This design was run with a modified .lib file in place of the original IHP SG13G2 PDK's. Gate delays, capacitances and power were changed (see the excerpt below), so these are not the results of the original IHP SG13G2. The PDK's .lef, .gds and wire RC files are unchanged.

### src/rtl/req_arbiter_pkg.sv
// Shared types and defaults for the request arbiter.
package req_arbiter_pkg;

   typedef enum logic {
      ArbIdle = 1'b0,
      ArbBusy = 1'b1
   } arb_state_e;

   localparam int unsigned DefN       = 4;
   localparam int unsigned DefIdxW    = 2;
   localparam int unsigned DefMaxHold = 15;
   localparam int unsigned DefHoldW   = 4;

   function automatic int unsigned clog2(input int unsigned v);
      int unsigned r;
      r = 0;
      while ((32'd1 << r) < v) r++;
      return r;
   endfunction

endpackage

### src/rtl/req_arbiter_pick.sv
// Winner selection: rotate requests by last owner, take highest set bit, rotate back.
module req_arbiter_pick #(
   parameter int unsigned N     = 4,
   parameter int unsigned IDX_W = 2
) (
   input  logic [N-1:0]     req,
   input  logic [IDX_W-1:0] last,
   input  logic             fixed_pri,
   output logic [IDX_W-1:0] winner,
   output logic             any_req
);

   logic [IDX_W-1:0] base;
   logic [2*N-1:0]   dbl;
   logic [N-1:0]     rot;
   logic [IDX_W-1:0] hi;
   logic [IDX_W:0]   sum;

   always_comb begin
      base = fixed_pri ? '0 : last;
      // Bit i of rot is requester (i + base) mod N, so base-1 lands on the top bit.
      dbl  = {req, req} >> base;
      rot  = dbl[N-1:0];
      hi   = '0;
      for (int i = 0; i < N; i++) begin
         if (rot[i]) hi = IDX_W'(i);
      end
      sum = {1'b0, hi} + {1'b0, base};
      if (sum >= (IDX_W + 1)'(N)) sum = sum - (IDX_W + 1)'(N);
      winner  = sum[IDX_W-1:0];
      any_req = |req;
   end

endmodule

### src/rtl/req_arbiter.sv
// N-way arbiter with fixed or round-robin pick, grant held until release or timeout.
module req_arbiter
   import req_arbiter_pkg::*;
#(
   parameter int unsigned N        = DefN,
   parameter int unsigned IDX_W    = DefIdxW,
   parameter int unsigned MAX_HOLD = DefMaxHold,
   parameter int unsigned HOLD_W   = DefHoldW
) (
   input  logic             clk,
   input  logic             rst_n,
   input  logic [N-1:0]     req,
   input  logic             done,
   input  logic             fixed_pri,
   output logic [N-1:0]     grant,
   output logic [IDX_W-1:0] grant_idx,
   output logic             busy,
   output logic             timeout
);

   if (IDX_W != clog2(N)) begin : g_bad_idx_w
      $error("IDX_W must equal clog2(N)");
   end

   localparam bit               TimeoutEn = (MAX_HOLD != 0);
   localparam logic [HOLD_W-1:0] HoldLast = HOLD_W'((MAX_HOLD == 0) ? 0 : MAX_HOLD - 1);

   arb_state_e        state_q, state_d;
   logic [N-1:0]      grant_q, grant_d;
   logic [IDX_W-1:0]  idx_q, idx_d;
   logic [IDX_W-1:0]  last_q, last_d;
   logic [HOLD_W-1:0] hold_q, hold_d;
   logic              timeout_q, timeout_d;

   logic [IDX_W-1:0]  winner;
   logic              any_req;
   logic              release_now;
   logic              expire;

   req_arbiter_pick #(
      .N     (N),
      .IDX_W (IDX_W)
   ) u_pick (
      .req       (req),
      .last      (last_q),
      .fixed_pri (fixed_pri),
      .winner    (winner),
      .any_req   (any_req)
   );

   assign release_now = done | ~req[idx_q];
   assign expire      = TimeoutEn && (hold_q == HoldLast);

   always_comb begin
      state_d   = state_q;
      grant_d   = grant_q;
      idx_d     = idx_q;
      last_d    = last_q;
      hold_d    = hold_q;
      timeout_d = 1'b0;
      unique case (state_q)
         ArbIdle: begin
            if (any_req) begin
               state_d = ArbBusy;
               grant_d = N'(1) << winner;
               idx_d   = winner;
               last_d  = winner;
               hold_d  = '0;
            end
         end
         ArbBusy: begin
            // Release beats timeout when both land on the same cycle.
            if (release_now || expire) begin
               state_d   = ArbIdle;
               grant_d   = '0;
               idx_d     = '0;
               timeout_d = ~release_now;
            end else if (hold_q != '1) begin
               hold_d = hold_q + 1'b1;
            end
         end
      endcase
   end

   always_ff @(posedge clk or negedge rst_n) begin
      if (!rst_n) begin
         state_q   <= ArbIdle;
         grant_q   <= '0;
         idx_q     <= '0;
         last_q    <= '0;
         hold_q    <= '0;
         timeout_q <= 1'b0;
      end else begin
         state_q   <= state_d;
         grant_q   <= grant_d;
         idx_q     <= idx_d;
         last_q    <= last_d;
         hold_q    <= hold_d;
         timeout_q <= timeout_d;
      end
   end

   assign grant     = grant_q;
   assign grant_idx = idx_q;
   assign busy      = (state_q == ArbBusy);
   assign timeout   = timeout_q;

endmodule

### config.mk
export PLATFORM = ihp-sg13g2
export DESIGN_NAME = req_arbiter
export DESIGN_NICKNAME = d
export VERILOG_FILES = /design/src/rtl/req_arbiter_pkg.sv /design/src/rtl/req_arbiter_pick.sv /design/src/rtl/req_arbiter.sv
export SDC_FILE = /design/constraint.sdc
export NUM_CORES = 1
export LEC_CHECK = 0
export BUFFER_PORTS_ARGS = -buffer_cell sg13g2_buf_2
export CAP_MARGIN = 25
export CORE_UTILIZATION = 36
export CTS_CLUSTER_SIZE = 5
export DETAILED_ROUTE_END_ITERATION = 8
export LIB_FILES = /design/modified/sg13g2_stdcell_typ_1p20V_25C.lib
export PLACE_DENSITY = 0.58
export SLEW_MARGIN = 20
export SYNTH_ARGS = -nofsm -noshare
export SYNTH_HDL_FRONTEND = slang
export SYNTH_SLANG_ARGS = --single-unit
### constraint.sdc
create_clock -name clk -period 2.7 [get_ports clk]
set_input_delay 0.27 -clock clk [delete_from_list [all_inputs] [get_ports clk]]
set_output_delay 0.27 -clock clk [all_outputs]
set_load 0.05 [all_outputs]
### ihp-sg13g2_excerpts/config.mk
# From ihp-sg13g2/config.mk (excerpt)
# The design's config.mk overrides what is set with ?=.
export DONT_USE_CELLS += \
sg13g2_lgcp_1 \
sg13g2_sighold \
sg13g2_slgcp_1 \
sg13g2_dfrbp_2
export MIN_ROUTING_LAYER    ?= Metal2
export MAX_ROUTING_LAYER    ?= Metal5
### ihp-sg13g2_excerpts/tech.lef
# From ihp-sg13g2/lef/sg13g2_tech.lef (excerpt)
LAYER Metal1
  TYPE ROUTING ;
  DIRECTION HORIZONTAL ;
  PITCH 0.42 ;
  WIDTH 0.16 ;
END Metal1
LAYER Metal2
  TYPE ROUTING ;
  DIRECTION VERTICAL ;
  PITCH 0.48 ;
  WIDTH 0.20 ;
END Metal2
LAYER Metal3
  TYPE ROUTING ;
  DIRECTION HORIZONTAL ;
  PITCH 0.42 ;
  WIDTH 0.20 ;
END Metal3
LAYER Metal4
  TYPE ROUTING ;
  DIRECTION VERTICAL ;
  PITCH 0.48 ;
  WIDTH 0.20 ;
END Metal4
LAYER Metal5
  TYPE ROUTING ;
  DIRECTION HORIZONTAL ;
  PITCH 0.42 ;
  WIDTH 0.20 ;
END Metal5
# From ihp-sg13g2/lef/sg13g2_stdcell.lef (excerpt)
SITE CoreSite
  CLASS CORE ;
  SIZE 0.48 BY 3.78 ;
END CoreSite
### ihp-sg13g2_excerpts/setRC.tcl
# From ihp-sg13g2/setRC.tcl (excerpt)
# kohm/um and pF/um, for estimates until the routed wires are extracted.
set_layer_rc -layer Metal2 -resistance 2.53519E-03 -capacitance 1.69121E-04
set_layer_rc -layer Metal3 -resistance 1.54329E-03 -capacitance 1.82832E-04
set_layer_rc -layer Metal4 -resistance 6.31424E-04 -capacitance 1.66454E-04
set_layer_rc -layer Metal5 -resistance 6.84051E-04 -capacitance 8.57431E-05
set_wire_rc -signal -resistance 2.07259E-03 -capacitance 1.73072E-04
set_wire_rc -clock -resistance 2.48603E-03 -capacitance 1.44812E-04
### ihp-sg13g2_excerpts/modified/cells.lib
/* modified .lib: these are not the original PDK's values */
/* Excerpt of the modified library that the flow read. It holds, for a selection of cell families,
   the type with the most instances after synthesis. It also covers part of the worst setup path
   after layout. Some of that path's arcs have their delay table, with only the index points near
   the path's slews and loads. Where several tables fit an arc's edges, the slowest sets its delay;
   tables that set no delay on this path are left out. Further tables are examples, with their first
   few index points only. Everything else is left out. */
/* /design/modified/sg13g2_stdcell_typ_1p20V_25C.lib (modified) */
library (sg13g2_stdcell_typ_1p20V_25C) {
  delay_model : table_lookup;
  capacitive_load_unit (1,pf);
  leakage_power_unit : "1pW";
  time_unit : "1ns";
  voltage_unit : "1V";
  input_threshold_pct_fall : 50;
  input_threshold_pct_rise : 50;
  nom_voltage : 1.2;
  output_threshold_pct_fall : 50;
  output_threshold_pct_rise : 50;
  slew_lower_threshold_pct_fall : 20;
  slew_lower_threshold_pct_rise : 20;
  slew_upper_threshold_pct_fall : 80;
  slew_upper_threshold_pct_rise : 80;
  power_lut_template (POWER_7x7ds1) {
    variable_1 : input_transition_time;
    variable_2 : total_output_net_capacitance;
  }
  lu_table_template (TIMING_DELAY_7x7ds1) {
    variable_1 : input_net_transition;
    variable_2 : total_output_net_capacitance;
  }
  power_lut_template (passive_POWER_7x1ds1) {
    variable_1 : input_transition_time;
  }
  cell (sg13g2_a21o_1) {
    area : 12.7008;
    cell_leakage_power : 204.202;
    pin (X) {
      direction : "output";
      function : "((A1*A2)+B1)";
      timing () {
        related_pin : "A2";
        timing_sense : positive_unate;
        timing_type : combinational;
        when : "!B1";
        cell_rise (TIMING_DELAY_7x7ds1) {
          index_1 ("0.0186, 0.0966");
          index_2 ("0.001, 0.0234");
          values ( \
            "0.109251, 0.200309", \
            "0.152105, 0.243709" \
          );
        }
      }
      internal_power () {
        related_pin : "B1";
        rise_power (POWER_7x7ds1) {
          index_1 ("0.0186, 0.0966, 0.174");
          index_2 ("0.001, 0.0234, 0.039");
          values ( \
            "0.00429884, 0.00458507, 0.00458606", \
            "0.00405395, 0.00429687, 0.0043891", \
            "0.00405882, 0.0042206, 0.00423128" \
          );
        }
      }
    }
    pin (A1) {
      direction : "input";
      capacitance : 0.0026904;
      rise_capacitance : 0.00268288;
      fall_capacitance : 0.00269794;
    }
    pin (A2) {
      direction : "input";
      capacitance : 0.00277927;
      rise_capacitance : 0.00282288;
      fall_capacitance : 0.00273565;
    }
    pin (B1) {
      direction : "input";
      capacitance : 0.00260531;
      rise_capacitance : 0.002669;
      fall_capacitance : 0.00254164;
    }
  }
  cell (sg13g2_a221oi_1) {
    area : 14.5152;
    pin (Y) {
      direction : "output";
      function : "!((A1*A2)+(B1*B2)+C1)";
      timing () {
        related_pin : "A2";
        timing_sense : negative_unate;
        timing_type : combinational;
        when : "(A1 * B1 * !B2 * !C1)";
        cell_rise (TIMING_DELAY_7x7ds1) {
          index_1 ("0.0186, 0.0966, 0.174");
          index_2 ("0.0234, 0.039");
          values ( \
            "0.41058, 0.587607", \
            "0.451246, 0.62854", \
            "0.481456, 0.659033" \
          );
        }
      }
    }
    pin (A1) {
      direction : "input";
      capacitance : 0.00293688;
      rise_capacitance : 0.00291184;
      fall_capacitance : 0.00296193;
    }
    pin (A2) {
      direction : "input";
      capacitance : 0.00297245;
      rise_capacitance : 0.00302025;
      fall_capacitance : 0.00292465;
    }
    pin (B1) {
      direction : "input";
      capacitance : 0.00289528;
      rise_capacitance : 0.00288705;
      fall_capacitance : 0.00290352;
    }
    pin (B2) {
      direction : "input";
      capacitance : 0.00299038;
      rise_capacitance : 0.0030544;
      fall_capacitance : 0.00292638;
    }
    pin (C1) {
      direction : "input";
      capacitance : 0.00282734;
      rise_capacitance : 0.00290404;
      fall_capacitance : 0.00275065;
    }
  }
  cell (sg13g2_and2_1) {
    area : 9.072;
    pin (X) {
      direction : "output";
      function : "(A*B)";
      timing () {
        related_pin : "B";
        timing_sense : positive_unate;
        timing_type : combinational;
        cell_rise (TIMING_DELAY_7x7ds1) {
          index_1 ("0.174, 0.3294, 0.6408");
          index_2 ("0.001, 0.0234");
          values ( \
            "0.129003, 0.203375", \
            "0.160927, 0.237949", \
            "0.20464, 0.289785" \
          );
        }
      }
    }
    pin (A) {
      direction : "input";
      capacitance : 0.00305107;
      rise_capacitance : 0.00305324;
      fall_capacitance : 0.00304889;
    }
    pin (B) {
      direction : "input";
      capacitance : 0.00304334;
      rise_capacitance : 0.0031074;
      fall_capacitance : 0.00297929;
    }
  }
  cell (sg13g2_and3_1) {
    area : 12.7008;
    cell_leakage_power : 219.993;
    pin (X) {
      direction : "output";
      function : "(A*B*C)";
    }
    pin (A) {
      direction : "input";
      capacitance : 0.00304286;
      rise_capacitance : 0.00303432;
      fall_capacitance : 0.0030514;
    }
    pin (B) {
      direction : "input";
      capacitance : 0.00301729;
      rise_capacitance : 0.00306784;
      fall_capacitance : 0.00296675;
    }
    pin (C) {
      direction : "input";
      capacitance : 0.00302698;
      rise_capacitance : 0.00309193;
      fall_capacitance : 0.00296202;
    }
  }
  cell (sg13g2_buf_1) {
    area : 7.2576;
    cell_leakage_power : 110.317;
    pin (X) {
      direction : "output";
      function : "A";
      timing () {
        related_pin : "A";
        timing_sense : positive_unate;
        timing_type : combinational;
        cell_rise (TIMING_DELAY_7x7ds1) {
          index_1 ("0.0186, 0.0966");
          index_2 ("0.001, 0.0234");
          values ( \
            "0.0710723, 0.1649", \
            "0.118653, 0.213396" \
          );
        }
      }
    }
    pin (A) {
      direction : "input";
      capacitance : 0.00278397;
      rise_capacitance : 0.00282006;
      fall_capacitance : 0.00274788;
    }
  }
  cell (sg13g2_dfrbpq_1) {
    area : 48.9888;
    cell_leakage_power : 694.302;
    pin (Q) {
      direction : "output";
      function : "IQ";
      timing () {
        related_pin : "CLK";
        timing_sense : non_unate;
        timing_type : rising_edge;
        cell_rise (TIMING_DELAY_7x7ds1) {
          index_1 ("0.0966, 0.174");
          index_2 ("0.001, 0.0234");
          values ( \
            "0.244293, 0.327225", \
            "0.276636, 0.359415" \
          );
        }
      }
    }
    pin (CLK) {
      direction : "input";
      capacitance : 0.00293586;
      rise_capacitance : 0.00314751;
      fall_capacitance : 0.00268893;
      internal_power () {
        rise_power (passive_POWER_7x1ds1) {
          index_1 ("0.0186, 0.0966");
          values ( \
            "0.00684902, 0.00660951" \
          );
        }
      }
    }
    pin (D) {
      direction : "input";
      capacitance : 0.0015048;
      rise_capacitance : 0.0014941;
      fall_capacitance : 0.0015155;
    }
    pin (RESET_B) {
      direction : "input";
      capacitance : 0.00539186;
      rise_capacitance : 0.00540239;
      fall_capacitance : 0.00538308;
    }
    ff (IQ,IQN) {
      clear : "RESET_B'";
      clocked_on : "CLK";
      next_state : "D";
    }
  }
  cell (sg13g2_inv_1) {
    area : 5.4432;
    cell_leakage_power : 56.0728;
    pin (Y) {
      direction : "output";
      function : "!(A)";
      timing () {
        related_pin : "A";
        timing_sense : negative_unate;
        timing_type : combinational;
        cell_rise (TIMING_DELAY_7x7ds1) {
          index_1 ("0.0186, 0.0966");
          index_2 ("0.001, 0.0234");
          values ( \
            "0.0240607, 0.0993294", \
            "0.0466051, 0.149033" \
          );
        }
      }
    }
    pin (A) {
      direction : "input";
      capacitance : 0.00260938;
      rise_capacitance : 0.00265647;
      fall_capacitance : 0.0025623;
    }
  }
  cell (sg13g2_mux2_1) {
    area : 18.144;
    cell_leakage_power : 357.192;
    pin (X) {
      direction : "output";
      function : "(!S*A0)+(S*A1)";
      timing () {
        related_pin : "S";
        timing_sense : negative_unate;
        timing_type : combinational;
        when : "(A0 * !A1)";
        cell_fall (TIMING_DELAY_7x7ds1) {
          index_1 ("0.0186, 0.0966, 0.174, 0.3294");
          index_2 ("0.001, 0.0234");
          values ( \
            "0.177417, 0.261996", \
            "0.22015, 0.304636", \
            "0.24738, 0.331716", \
            "0.286441, 0.370897" \
          );
        }
      }
    }
    pin (A0) {
      direction : "input";
      capacitance : 0.00344788;
      rise_capacitance : 0.00350053;
      fall_capacitance : 0.00339522;
    }
    pin (A1) {
      direction : "input";
      capacitance : 0.00357692;
      rise_capacitance : 0.00362936;
      fall_capacitance : 0.00352448;
    }
    pin (S) {
      direction : "input";
      capacitance : 0.00626238;
      rise_capacitance : 0.00631977;
      fall_capacitance : 0.006205;
    }
  }
  cell (sg13g2_nand2_1) {
    area : 7.2576;
    cell_leakage_power : 102.369;
    pin (Y) {
      direction : "output";
      function : "!(A*B)";
      timing () {
        related_pin : "A";
        timing_sense : negative_unate;
        timing_type : combinational;
        cell_rise (TIMING_DELAY_7x7ds1) {
          index_1 ("0.0186, 0.0966");
          index_2 ("0.001, 0.0234, 0.039");
          values ( \
            "0.0261257, 0.0998893, 0.14961", \
            "0.0502614, 0.14894, 0.200435" \
          );
        }
      }
    }
    pin (A) {
      direction : "input";
      capacitance : 0.00271277;
      rise_capacitance : 0.00275198;
      fall_capacitance : 0.00267357;
    }
    pin (B) {
      direction : "input";
      capacitance : 0.00279943;
      rise_capacitance : 0.00291027;
      fall_capacitance : 0.00268859;
    }
  }
  cell (sg13g2_nor2_1) {
    area : 7.2576;
    cell_leakage_power : 106.971;
    pin (Y) {
      direction : "output";
      function : "!(A+B)";
      internal_power () {
        related_pin : "B";
        rise_power (POWER_7x7ds1) {
          index_1 ("0.0186, 0.0966, 0.174");
          index_2 ("0.001, 0.0234, 0.039");
          values ( \
            "0.00113793, 0.00135076, 0.00135204", \
            "0.00109543, 0.00122173, 0.00123982", \
            "0.00117393, 0.00121046, 0.00122016" \
          );
        }
      }
    }
    pin (A) {
      direction : "input";
      capacitance : 0.00352719;
      rise_capacitance : 0.00349413;
      fall_capacitance : 0.00356025;
    }
    pin (B) {
      direction : "input";
      capacitance : 0.00338611;
      rise_capacitance : 0.00347161;
      fall_capacitance : 0.00330059;
    }
  }
  cell (sg13g2_nor2b_2) {
    area : 12.7008;
    pin (Y) {
      direction : "output";
      function : "!(A+!B_N)";
      timing () {
        related_pin : "B_N";
        timing_sense : positive_unate;
        timing_type : combinational;
        cell_rise (TIMING_DELAY_7x7ds1) {
          index_1 ("0.0186, 0.0966, 0.174");
          index_2 ("0.001, 0.0468");
          values ( \
            "0.0777717, 0.211842", \
            "0.115418, 0.249606", \
            "0.140412, 0.275384" \
          );
        }
      }
    }
    pin (A) {
      direction : "input";
      capacitance : 0.00657911;
      rise_capacitance : 0.00676046;
      fall_capacitance : 0.00639778;
    }
    pin (B_N) {
      direction : "input";
      capacitance : 0.00310935;
      rise_capacitance : 0.00316102;
      fall_capacitance : 0.00305767;
    }
  }
  cell (sg13g2_o21ai_1) {
    area : 9.072;
    cell_leakage_power : 131.706;
    pin (Y) {
      direction : "output";
      function : "!((A1+A2)*B1)";
      timing () {
        related_pin : "A1";
        timing_sense : negative_unate;
        timing_type : combinational;
        cell_rise (TIMING_DELAY_7x7ds1) {
          index_1 ("0.0186, 0.0966");
          index_2 ("0.001, 0.0234");
          values ( \
            "0.0862255, 0.288479", \
            "0.122999, 0.330281" \
          );
        }
      }
    }
    pin (A1) {
      direction : "input";
      capacitance : 0.00445045;
      rise_capacitance : 0.00457272;
      fall_capacitance : 0.00432817;
    }
    pin (A2) {
      direction : "input";
      capacitance : 0.00440959;
      rise_capacitance : 0.00465635;
      fall_capacitance : 0.00416283;
    }
    pin (B1) {
      direction : "input";
      capacitance : 0.00423671;
      rise_capacitance : 0.0043555;
      fall_capacitance : 0.00411792;
    }
  }
}
Results with the modified .lib:
Cells and area after synthesis, for the excerpt's cell types
{"cell_type": "dfrbpq_1", "n": 14, "area_um2": 685.8}
{"cell_type": "nor2_1", "n": 11, "area_um2": 79.8}
{"cell_type": "a21o_1", "n": 8, "area_um2": 101.6}
{"cell_type": "nand2_1", "n": 6, "area_um2": 43.5}
{"cell_type": "mux2_1", "n": 4, "area_um2": 72.6}
{"cell_type": "and3_1", "n": 3, "area_um2": 38.1}
{"cell_type": "and2_1", "n": 3, "area_um2": 27.2}
{"cell_type": "o21ai_1", "n": 3, "area_um2": 27.2}
{"cell_type": "inv_1", "n": 3, "area_um2": 16.3}
{"cell_type": "a221oi_1", "n": 2, "area_um2": 29.0}
{"cell_type": "nor2b_2", "n": 1, "area_um2": 12.7}
{"cell_type": "buf_1", "n": 1, "area_um2": 7.3}
{"cell_type": "types not in the excerpt (9)", "n": 27, "area_um2": 275.7}
{"cell_type": "all cells", "n": 86, "area_um2": 1417.0}

Slew, load and delay along the final worst setup path
Extracted parasitics: loads include the wires, and delays are computed at the effective capacitance, not at the whole load.
{"block": "layout_path_start", "kind": "reg2reg", "launch_clk_at_ns": 0.2644}
{"cell_type": "dfrbpq_1", "pins": "CLK -> Q", "edges": "rise -> rise", "input_wire_delay_ns": 0.0000, "input_transition_ns": 0.1084, "fanout": 3, "load_cap_pF": 0.0169, "arc_delay_ns": 0.3079, "t_out_ns": 0.5723}
{"cell_type": "nor2b_2", "pins": "B_N -> Y", "edges": "rise -> rise", "input_wire_delay_ns": 0.0003, "input_transition_ns": 0.0966, "fanout": 5, "load_cap_pF": 0.0261, "arc_delay_ns": 0.1887, "t_out_ns": 0.7613}
{"cell_type": "mux2_1", "pins": "S -> X", "edges": "rise -> fall", "input_wire_delay_ns": 0.0002, "input_transition_ns": 0.1238, "fanout": 1, "load_cap_pF": 0.0040, "arc_delay_ns": 0.2410, "t_out_ns": 1.0025}
{"cell_type": "a221oi_1", "pins": "A2 -> Y", "edges": "fall -> rise", "input_wire_delay_ns": 0.0000, "input_transition_ns": 0.0502, "fanout": 4, "load_cap_pF": 0.0246, "arc_delay_ns": 0.4407, "t_out_ns": 1.4433}
{"cell_type": "and2_1", "pins": "B -> X", "edges": "rise -> rise", "input_wire_delay_ns": 0.0008, "input_transition_ns": 0.4647, "fanout": 3, "load_cap_pF": 0.0117, "arc_delay_ns": 0.2182, "t_out_ns": 1.6623}
{"cell_type": "a21o_1", "pins": "A2 -> X", "edges": "rise -> rise", "input_wire_delay_ns": 0.0001, "input_transition_ns": 0.0702, "fanout": 1, "load_cap_pF": 0.0037, "arc_delay_ns": 0.1485, "t_out_ns": 1.8108}
{"block": "layout_path_end", "arrival_time_ns": 1.8109, "required_ns": 2.8268, "setup_slack_ns": 1.0159}

Results with the modified .lib:
==> results by group <==
Run status
  – Outcome: finished, final reports clean

Worst setup path
  – Worst EP arrival: 1.81 ns
  – Crit-path slowest cell: a221oi_1
  – CP peak stage delay: 0.44 ns
  – Critical path, cell by cell: nor2b_2 > mux2_1 > a221oi_1 > and2_1 > a21o_1
  – R2r setup slk: 1.02 ns
  – Worst reg2reg path startpoint: last_q[1]
  – Critical Path RT: 2.83 ns
  – Crit end category: register
  – CP startpoint kind: register
  – FF-to-FF path depth: 5
  – Critical path class: register to register
  – Crit path max fanout: 5
  – Crit Reg-Reg Endpoint: grant[1]

Layout
  – Antenna diodes: 0
  – Fill cells: 242
  – Area occupied by registers: 686 um^2
  – Nets: 116
  – Multi-input logic area: 708 um^2
  – Share of post-route cells with drive strength above 1: 19.8%
  – Area grow syn2layout: 12.5%

Synthesis
  – Synth cell count leaders: dfrbpq_1, nor2_1, a21o_1, nand2_1
  – Synth area leaders: dfrbpq_1, a21o_1, nor2_1
  – Post-synth top area share: 48.4%
  – Gate Count Post-Synth: 86
  – Cell area after synthesis: 1420 um^2
  – Seq/Total Area, Yosys: 48.4%
  – Area leader, netlist: dfrbpq_1
  – Syn Nets: 94
  – Synthesis-stage register bit count: 14
  – Ys flop type: dfrbpq_1
  – Yosys warnings: 1
  – Syn Area/Cell: 16.5 um^2
  – Most instantiated library cell after synthesis: dfrbpq_1
  – Unique masters post-synth: 21

Floorplan
  – Tapcells: 0
  – Overall die height: 97.7 um
  – IO Count: 16
  – Die W: 97.7 um
  – Floorplan core area: 3770 um^2
  – Die Area: 9550 um^2
  – Starting Density: 37.5%
  – Std-Cell Rows: 16

Routing
  – DR pass1 iterations: 6
  – Vias per cell: 6.37
  – Drt wl/cell: 23.7 um
  – ANT nets after route: 0
  – 1st-iter DRT viols: 45
  – Vias: 675
  – DRC Markers: 0
  – Final WL: 2.51 mm

Clocking
  – CTS Buffer Depth: 2
  – Hold buffers post-CTS: 0
  – CTS tree: built
  – Clock latency on the worst-skew pair: 0.27 ns
  – TritonCTS buffer count: 3
  – CTS resizes: 0
  – Clock root cell: buf_2
  – Clk sink count: 14
  – Post-CTS Setup Inserts: 0
  – Register clock-pin slew on the reported worst setup and hold paths: 0.11 ns
  – CTS HTree Levels: 1

GRT
  – Initial antenna violation count: 0
  – Largest net degree at the start of global routing: 9
  – Gr usage total: 3.97%
  – Number of global-route vias before repair: 712
  – Wire length of the first global-routing pass: 4.16 mm
  – GR Overflow Total: 0

Timing
  – Max-fanout violation count: 0
  – Fin. Hold Viols: 0
  – Worst-Margin Slew: 0.465 ns
  – Setup TNS: 0 ns
  – Period utilization: 62.4%
  – Worst relative slew slack: 81.5%
  – Minimum clock period: 1.68 ns
  – Peak Freq: 594 MHz
  – # setup viols final: 0
  – RSZ-0062 raised after global routing: false
  – Worst Skew: 0.00949 ns
  – Max Slew Vio Count: 0

Placement
  – Port bufs: 15
  – RePlAce Congestion: 0.455
  – Post-detail-place hpwl: 1.93 mm

Job
  – # Max-Cap Violations: 0

Power
  – Power per cell area: 370 nW/um^2
  – VDD IR max: 3.08 mV
  – Static leakage: 143 nW
  – Tot Pwr: 0.591 mW

Worst hold path
  – Min-Delay Path Class: input port to asynchronous set/reset pin
[power by group]
group | switching [mW] | internal [mW]
Clock | 0.0436 | 0.0137
Combinational | 0.186 | 0.0757
Sequential | 0.0408 | 0.231
[cell families (layout without fill, tap and decap cells)]
| group | after synthesis | count (layout) | share of synthesized area, % |
|---|---|---|---|
| AO/OA/AOI/OAI | 20 | 20 | 15.9 |
| multiplexers | 6 | 6 | 7.94 |
| flip-flops | 14 | 14 | 48.4 |
| AND/OR/NAND/NOR | 42 | 42 | 26.1 |
| buffers and inverters | 4 | 24 | 1.66 |
[stage by stage]
| stage | std cells | hold slack [ns] | utilization, % | area [um^2] | setup slack, ns |
|---|---|---|---|---|---|
| after floorplan | 86 | 0.347 | - | 1420 | 1.15 |
| after global placement | 103 | 0.377 | 41.5 | 1570 | 0.998 |
| after detailed placement | 103 | 0.379 | 41.5 | 1570 | 0.987 |
| after CTS | 106 | 0.320 | 42.3 | 1590 | 1.00 |
| after global routing | 106 | 0.307 | 42.3 | 1590 | 0.905 |
| final | 106 | 0.327 | 42.3 | 1590 | 1.02 |
[worst max-delay path: cells and delay by family (launching register included)]
kind               cells  cell delay, ns
AOI/OAI and AO/OA      2            0.59
DFF                    1            0.31
muxes                  1            0.24
and+or+nand+nor        2            0.41
[cell usage in the layout (no fill, tap or decap), drive strengths merged]
cell,instances
a221oi,2
nand3,3
dfrbpq,14
nor2b,6
o21ai,3
nor3,4
nor2,11
a21oi,5
a21o,8
nand2b,4
nand2,6
a22oi,2
nand4,1
buf,21
and3,3
nand3b,1
mux2,6
and2,3
inv,3
[cell type report]
cell class | count | area share [%]
Clock buffer | 3 | 1.71
Inverter | 3 | 1.02
Multi-Input combinational cell | 68 | 44.4
Sequential cell | 14 | 43.0
Timing Repair Buffer | 18 | 9.90
[how the worst max path moves through the flow]
stage / cells past startpoint / from / to
final: 5 / last_q[1] / grant[1]
after global routing: 5 / last_q[1] / grant[3]
after CTS: 5 / last_q[1] / grant[1]
after detailed placement: 6 / fixed_pri / grant[1]
after global placement: 6 / fixed_pri / grant[1]
after floorplan: 5 / grant_idx[1] / grant_idx[1]
[flip-flops by register name, indices dropped and copies added (netlist names)]
register and flops:
grant 4, last_q 2, timeout 1, hold_q 4, busy 1, grant_idx 2
[layer usage]
layer   wire (um)  vias to the layer above  track usage (%)
Metal1          -                      354                -
Metal3       1110                       12             6.41
Metal4         40                        0                0
Metal2       1360                      309             9.90
Metal5          0                        -                0
No activity file was read; power rests on OpenSTA's default activity.
